==> config.mk <==
export PLATFORM = ihp-sg13g2
export DESIGN_NAME = fetch_decode_flat
export DESIGN_NICKNAME = d
export VERILOG_FILES = /design/src/rtl/fetch_decode_if.sv /design/src/rtl/fetch_decode.sv /design/src/flat_wrapper.sv
export SDC_FILE = /design/constraint.sdc
export NUM_CORES = 1
export LEC_CHECK = 0
export BUFFER_PORTS_ARGS = -buffer_cell sg13g2_buf_2
export CAP_MARGIN = 20
export CORE_ASPECT_RATIO = 1.25
export CORE_MARGIN = 20
export CORE_UTILIZATION = 45
export CTS_BUF_LIST = sg13g2_buf_8
export DETAILED_ROUTE_END_ITERATION = 7
export PLACE_DENSITY = 0.71
export SETUP_SLACK_MARGIN = 0.2
export SLEW_MARGIN = 10
export SYNTH_ARGS = -nofsm -noshare
export SYNTH_HDL_FRONTEND = slang
export SYNTH_SLANG_ARGS = --single-unit
==> constraint.sdc <==
create_clock -name clk -period 2.4 [get_ports clk]
set_input_delay 0.6 -clock clk [delete_from_list [all_inputs] [get_ports clk]]
set_output_delay 0.6 -clock clk [all_outputs]
set_load 0.02 [all_outputs]
==> src/rtl/fetch_decode_if.sv <==
// Shared stage/opcode encodings and the program-ROM fetch handshake
// between the sequencer (master) and the instruction ROM (slave).
package fetch_decode_pkg;

  typedef enum logic [2:0] {
    IDLE      = 3'd0,
    FETCH     = 3'd1,
    DECODE    = 3'd2,
    EXECUTE   = 3'd3,
    WRITEBACK = 3'd4
  } stage_t;

  // Encodings follow the raw opcode so the ALU sees familiar values; 4'h8 is a spare slot reused as NOP.
  typedef enum logic [3:0] {
    ADD_A_IMM = 4'h0,
    MOV_A_B   = 4'h1,
    IN_A      = 4'h2,
    MOV_A_IMM = 4'h3,
    MOV_B_A   = 4'h4,
    ADD_B_IMM = 4'h5,
    IN_B      = 4'h6,
    MOV_B_IMM = 4'h7,
    NOP       = 4'h8,
    OUT_B     = 4'h9,
    OUT_IMM   = 4'hB,
    JNC_IMM   = 4'hE,
    JMP_IMM   = 4'hF
  } opecode_t;

endpackage

interface fetch_decode_if;
  logic       rom_req;
  logic [3:0] rom_addr;
  logic       rom_valid;
  logic [7:0] rom_data;

  modport master (output rom_req, rom_addr, input rom_valid, rom_data);
  modport slave  (input rom_req, rom_addr, output rom_valid, rom_data);
endinterface

==> src/rtl/fetch_decode.sv <==
// Front-end sequencer for the 4-bit CPU: fetches an instruction from ROM,
// decodes it and steps the ALU/register file through EXECUTE and WRITEBACK.
module fetch_decode
  import fetch_decode_pkg::*;
#(
  parameter int FETCH_TIMEOUT = 16,
  parameter int COUNT_W       = 8
) (
  input  logic               clk,
  input  logic               rst_n,
  input  logic               run,
  input  logic               step,
  input  logic [3:0]         pc,
  fetch_decode_if.master     rom,
  output stage_t             stage,
  output opecode_t           opecode,
  output logic [3:0]         imm,
  output logic               reg_we,
  output logic               fault,
  output logic [COUNT_W-1:0] instr_count
);

  localparam int WAIT_W = $clog2(FETCH_TIMEOUT + 1);

  typedef enum logic [2:0] {
    S_IDLE, S_FETCH, S_DECODE, S_EXECUTE, S_WRITEBACK, S_FAULT
  } state_t;

  state_t             state;
  logic [7:0]         ir;
  logic               dvalid;
  logic [3:0]         addr_q;
  logic [WAIT_W-1:0]  wait_cnt;
  logic               single;
  logic [COUNT_W-1:0] count;

  always_ff @(posedge clk or negedge rst_n) begin
    if (!rst_n) begin
      state    <= S_IDLE;
      ir       <= 8'h00;
      dvalid   <= 1'b0;
      addr_q   <= 4'h0;
      wait_cnt <= '0;
      single   <= 1'b0;
      count    <= '0;
    end else begin
      case (state)
        S_IDLE: begin
          if (run) begin
            state    <= S_FETCH;
            addr_q   <= pc;
            wait_cnt <= '0;
          end else if (step) begin
            state    <= S_FETCH;
            addr_q   <= pc;
            wait_cnt <= '0;
            single   <= 1'b1;
          end
        end
        S_FETCH: begin
          if (rom.rom_valid) begin
            ir     <= rom.rom_data;
            dvalid <= 1'b1;
            state  <= S_DECODE;
          end else if (wait_cnt == WAIT_W'(FETCH_TIMEOUT - 1)) begin
            state <= S_FAULT;
          end else begin
            wait_cnt <= wait_cnt + 1'b1;
          end
        end
        S_DECODE:  state <= S_EXECUTE;
        S_EXECUTE: state <= S_WRITEBACK;
        S_WRITEBACK: begin
          count <= count + 1'b1;
          // A single-step request retires exactly one instruction even if run rose meanwhile.
          if (run && !single) begin
            state    <= S_FETCH;
            addr_q   <= pc;
            wait_cnt <= '0;
          end else begin
            state  <= S_IDLE;
            single <= 1'b0;
          end
        end
        S_FAULT: state <= S_FAULT;
        default: state <= S_IDLE;
      endcase
    end
  end

  assign rom.rom_req  = (state == S_FETCH);
  assign rom.rom_addr = addr_q;
  assign reg_we       = (state == S_WRITEBACK);
  assign fault        = (state == S_FAULT);
  assign instr_count  = count;
  assign imm          = ir[3:0];

  always_comb begin
    stage = IDLE;
    case (state)
      S_FETCH:     stage = FETCH;
      S_DECODE:    stage = DECODE;
      S_EXECUTE:   stage = EXECUTE;
      S_WRITEBACK: stage = WRITEBACK;
      default:     stage = IDLE;
    endcase
  end

  // Decode-valid keeps the reset-time IR (8'h00) from reading as ADD_A_IMM.
  always_comb begin
    opecode = NOP;
    if (dvalid) begin
      case (ir[7:4])
        4'b0000: opecode = ADD_A_IMM;
        4'b0001: opecode = MOV_A_B;
        4'b0010: opecode = IN_A;
        4'b0011: opecode = MOV_A_IMM;
        4'b0100: opecode = MOV_B_A;
        4'b0101: opecode = ADD_B_IMM;
        4'b0110: opecode = IN_B;
        4'b0111: opecode = MOV_B_IMM;
        4'b1001: opecode = OUT_B;
        4'b1011: opecode = OUT_IMM;
        4'b1110: opecode = JNC_IMM;
        4'b1111: opecode = JMP_IMM;
        default: opecode = NOP;
      endcase
    end
  end

endmodule
==> src/flat_wrapper.sv <==
// flat-port wrapper written by rule: the top's interface ports become plain ports
module fetch_decode_flat import fetch_decode_pkg::*;
#(
  parameter int FETCH_TIMEOUT = 16,
  parameter int COUNT_W       = 8
)
  (clk, rst_n, run, step, pc, stage, opecode, imm, reg_we, fault, instr_count, rom_rom_req, rom_rom_addr, rom_rom_valid, rom_rom_data);
  fetch_decode_if rom_i ();
  input  logic clk;
  input  logic rst_n;
  input  logic run;
  input  logic step;
  input  logic [3:0] pc;
  output stage_t stage;
  output opecode_t opecode;
  output logic [3:0] imm;
  output logic reg_we;
  output logic fault;
  output logic [COUNT_W-1:0] instr_count;
  output wire logic [$bits(rom_i.rom_req)-1:0] rom_rom_req;
  output wire logic [$bits(rom_i.rom_addr)-1:0] rom_rom_addr;
  input wire logic [$bits(rom_i.rom_valid)-1:0] rom_rom_valid;
  input wire logic [$bits(rom_i.rom_data)-1:0] rom_rom_data;
  assign rom_rom_req = rom_i.rom_req;
  assign rom_rom_addr = rom_i.rom_addr;
  assign rom_i.rom_valid = rom_rom_valid;
  assign rom_i.rom_data = rom_rom_data;
  fetch_decode #(.FETCH_TIMEOUT(FETCH_TIMEOUT), .COUNT_W(COUNT_W)) u_core (.clk(clk), .rst_n(rst_n), .run(run), .step(step), .pc(pc), .rom(rom_i), .stage(stage), .opecode(opecode), .imm(imm), .reg_we(reg_we), .fault(fault), .instr_count(instr_count));
endmodule
# --- Yosys cells after proc, flatten, opt, wreduce, memory -nomap -nowiden ---
# Memories as Yosys holds them, arrays and structs flattened.
# Index checks and enable logic that the tools add are counted.
word_totals:
  romBits: 64
  out_inout_bits: 26
  reg_bits: 30
  n_memories: 1
  wordCells: 56
  in_bits: 17
mem_list:
  columns: ["name", "depth", "word_bits", "rd", "rd_ports_with_merged_regs", "write_ports", "line_no", "text"]
  rows:
  - ["(name not given)", 16, 4, 1, 0, 0, "fetch_decode.sv:113", "case (ir[7:4])"]
classes:
  eq_ne: 14
  reduce_logical: 10
  addsub: 2
  mux: 22
ops:
  columns: ["cell", "n"]
  rows:
  - ["$mux 5", 5]
  - ["$pmux 3 s6", 1]
  - ["$mux 4", 4]
  - ["$pmux 5 s3", 1]
  - ["$mux 3", 4]
  - ["$pmux 3 s4", 1]
  - ["$ne 2x2->1 const B", 5]
  - ["$add 8x1->8 const B", 1]
  - ["$pmux 4 s2", 1]
  - ["$eq 3x2->1 const B", 2]
  - ["$eq 3x3->1 const B", 2]
  - ["$add 5x1->5 const B", 1]
  - ["$eq 5x4->1 const B", 1]
  - ["$reduce_and 5->1", 1]
  - ["$mux 1", 4]
  - ["$reduce_and 2->1", 2]
  - ["$reduce_and 4->1", 1]
  - ["$eq 3x1->1 const B", 1]
  - ["$logic_not 3->1", 1]
  - ["$ne 3x1->1 const B", 1]
  - ["$ne 3x3->1 const B", 1]
  - ["$reduce_and 3->1", 1]
  - ["$reduce_bool 3->1", 1]
  - ["$ne 2x1->1 const B", 1]
  - ["other kinds (4)", 4]

# --- Longest topological paths before layout ---
logic_depth:
  word_depth: 4
  depth_mapped: 5
  mapped_depth_nobuf: 4

# --- Worst setup path before layout ---
# Ideal clock, no wire load.
synth_timing:
  path_kind: "flip-flop to output port"
  startpoint: "reg u_core.state[0]"
  endpoint: "out stage[2]"
  arrival_time_ps: 689
  n_path_buf: 2
  path_stages_with_launch: 5
  required_time_ps: 1800
  path_slack_ps: 1111
  path_cell_list: "dfrbpq_1 nor2_2 and2_1 buf_2 buf_1"
synth_between:
  elab_chain_cells: 2
  word_cells_on_any_way: 5
  classes_between: "4 x eq/ne; 1 x mux"
synth_rtl:
  columns: ["item", "line_no", "text"]
  rows:
  - ["start: declaration", "fetch_decode.sv:29", "state_t state;"]
  - ["start signal: assignment", "fetch_decode.sv:39", "state <= S_IDLE;"]
  - ["start signal: assignment", "fetch_decode.sv:50", "state <= S_FETCH;"]
  - ["start signal: assignment", "fetch_decode.sv:54", "state <= S_FETCH;"]
  - ["$eq 3x3->1", null, null]
  - ["net reg_we", "flat_wrapper.sv:17", "output logic reg_we;"]
  - ["$pmux 3 s4", "fetch_decode.sv:100", "case (state)"]
  - ["end: declaration", "flat_wrapper.sv:14", "output stage_t stage;"]
# The timed path passes the listed nets, and every way through them passes these cells.

# --- Worst setup path after layout ---
layout_timing:
  startpoint: "reg u_core.state[0]"
  endpoint: "out stage[2]"
layout_between:
  elab_chain_cells: 2
  word_cells_on_any_way: 5
  classes_between: "4 x eq/ne; 1 x mux"
layout_rtl:
  columns: ["item", "line_no"]
  rows:
  - ["$eq 3x3->1 (tied with other cells)", "fetch_decode.sv:100"]
  - ["$pmux 3 s4 *", "fetch_decode.sv:100"]
# Every way passes the cells marked *; elsewhere a longest branch is shown, timed or not.

==> metrics <==
share of post-route cells with drive strength above 1 0.301; final-stage net count 200; CTS buffer count 9; Clock Pin Slew Worst Setup and Hold Paths 0.02 ns; min Tclk post-route 1.55 ns; first-pass GRT wire length 7.32 mm; part of the power in registers 0.498; Hold-fix buffers, CTS 0; Pleak 0.159 µW; CTS tree built; Detail Route Antenna Nets 0; largest net degree at the start of global routing 9; critical path startpoint category flip-flop; initial antenna violation count 0; area of the multi-input gates 1020 µm²; Top FF cell, synth dfrbpq_1; CP max FO 8; die span in y 125 µm; Psw 569 µW; r2r startpoint u_core.state[0]; critical path arrival 0.95 ns; commonest non-fill, non-tap cell in the layout buf_2; Layout Skew 0.00224 ns; Final Cell Area 3160 µm²; RePlAce Congestion 0.504; CTS resizes 0; Clock Path Buffers 2; Worst Min Path Start u_core.instr_count[7]; routed wire length per instance 25.4 µm; post-synthesis sequential area ratio 0.570; grt ovf 0; RSZ-0062 raised after global routing false; clock tree sinks 30; crit share post-route 0.645; Die W 108 µm; Worst Path Class, Setup flip-flop to output pin; Routed Wire Length 4.66 mm; Initial Utilization 0.483; Skew-Pair Late Insertion Delay 0.16 ns; pins over their slew limit 0; reg2reg path depth 5; flop2flop setup slack 1.26 ns; worst hold stages 1; Syn Area/Cell 19.7 µm²; Power Dens Cells 663 nW/µm²; Diodes inserted 0; Synth Instances 131; Hold Path Class flip-flop to flip-flop; Clock power frac 0.198; worst path required time 1.80 ns; H-tree depth 3; dpl hpwl 3.79 mm; IO Pins 43; max-fanout violation count 0; port bufs 42; fin util 0.592; TNS Setup 0 ns; Crit. Startpoint u_core.state[0]; vias per inst 5.63; vias in the first global route 1,123; max cap viols 0; net count after synthesis 148; Register Area 1470 µm²; worst hold endpoint u_core.instr_count[7]; Syn. warnings 1; Filler Cell Count 274; Placed Area 2930 µm²; synthesized area 2580 µm²; Die Area 13,400 µm²; Crit. End Element output pin; Peak supply drop 0.00474 V; Least-Margin Pin Slew 0.228 ns; endpoints failing setup 0; Final Hold Viols 0; Unique masters post-synth 28; Worst R2R End u_core.ir[2]; CTS root buf buf_8; Switching Fraction 0.272; total power 2090 µW; area delta synth->final 22.5%; iteration-0 DRC count of the detailed router 45; Logic pwr share 0.304; Vias 1,031; internal power 1520 µW; Slew headroom 0.909; Post-CTS Setup Repair Bufs 0; most frequent cells in the layout buf_2 (42), dfrbpq_1 (30), mux2_1 (14); total global routing track utilization 0.0527; row count 21; fmax 646 MHz; CORE AREA 5330 µm²; Tapcells 0; status completed; Pre-antenna DRT Iters 4; Seq cells post-synth 30; DRC Markers 0
-- state kept, by name, summed over array words and instances, names as in the netlist --
register,flops
u_core.dvalid,1
u_core.single,1
u_core.ir,8
u_core.instr_count,8
u_core.state,3
u_core.wait_cnt,5
u_core.rom.rom_addr,4
-- how the worst max path moves through the flow --
stage                        end  slack (ns)
finish                  stage[2]        0.85
floorplan               stage[2]        1.11
detailed placement  u_core.ir[3]        0.94
global placement    u_core.ir[0]        0.98
CTS                       reg_we        0.84
global route              reg_we        0.75
-- cell type report --
type | count | share of cell area
Clock buffer | 9 | 0.0672
Sequential cell | 30 | 0.466
Clock inverter | 2 | 0.00345
Timing Repair Buffer | 49 | 0.137
Inverter | 3 | 0.00517
Multi-Input combinational cell | 90 | 0.322
-- worst max-delay path: stages (launching register included) --
cell,delay (ns)
dfrbpq_1,0.17
buf_1,0.14
nor2_2,0.16
and2_1,0.19
buf_2,0.13
-- synth_stat cells, types with 2 or more instances --
cell / n / share of area
dfrbpq_1: 30 / 0.57
and3_1: 3 / 0.015
a22oi_1: 2 / 0.0084
nor2_1: 7 / 0.020
nor3_1: 2 / 0.0070
nand2b_1: 9 / 0.032
nand2_1: 11 / 0.031
mux2_1: 14 / 0.099
a21o_1: 3 / 0.015
buf_4: 2 / 0.011
nor2b_1: 5 / 0.018
inv_1: 3 / 0.0063
nand3_1: 3 / 0.011
and2_1: 5 / 0.018
xnor2_1: 5 / 0.028
a21oi_1: 3 / 0.011
buf_1: 5 / 0.014
o21ai_1: 7 / 0.025
xor2_1: 3 / 0.017
-- power groups by stage --
stage               Combinational, µW  Sequential, µW  Clock, µW
floorplan                         411            1060          0
global placement                  626            1040          0
detailed placement                645            1050          0
CTS                               648            1040        423
global route                      697            1060        440
finish                            636            1040        414
-- metal layers --
metal   vias up  global-route usage  wire [µm]
Metal1      568                   -          -
Metal4        0                   0         39
Metal5        -                   0          0
Metal3       12              0.0792       1860
Metal2      451               0.137       2760
-- stage by stage --
stage          setup WS (ns)  instances  hold slack, ns
2_1_floorplan           1.11        131           0.255
3_3_place_gp           0.984        172           0.269
3_5_place_dp           0.942        172           0.281
4_1_cts                0.840        183           0.288
5_1_grt                0.748        183           0.308
6_report               0.851        183           0.285
-- kinds of logic (layout without fill, tap and decap cells) --
kind of cell    after synthesis  after routing  synth area share
xor+xnor                      8              8            0.0451
simple gates                 52             52             0.187
compound gates               16             16            0.0641
flops                        30             30             0.570
mux                          14             14            0.0986
buf+inv                      11             63            0.0352
(Power assumes the default switching activity.)
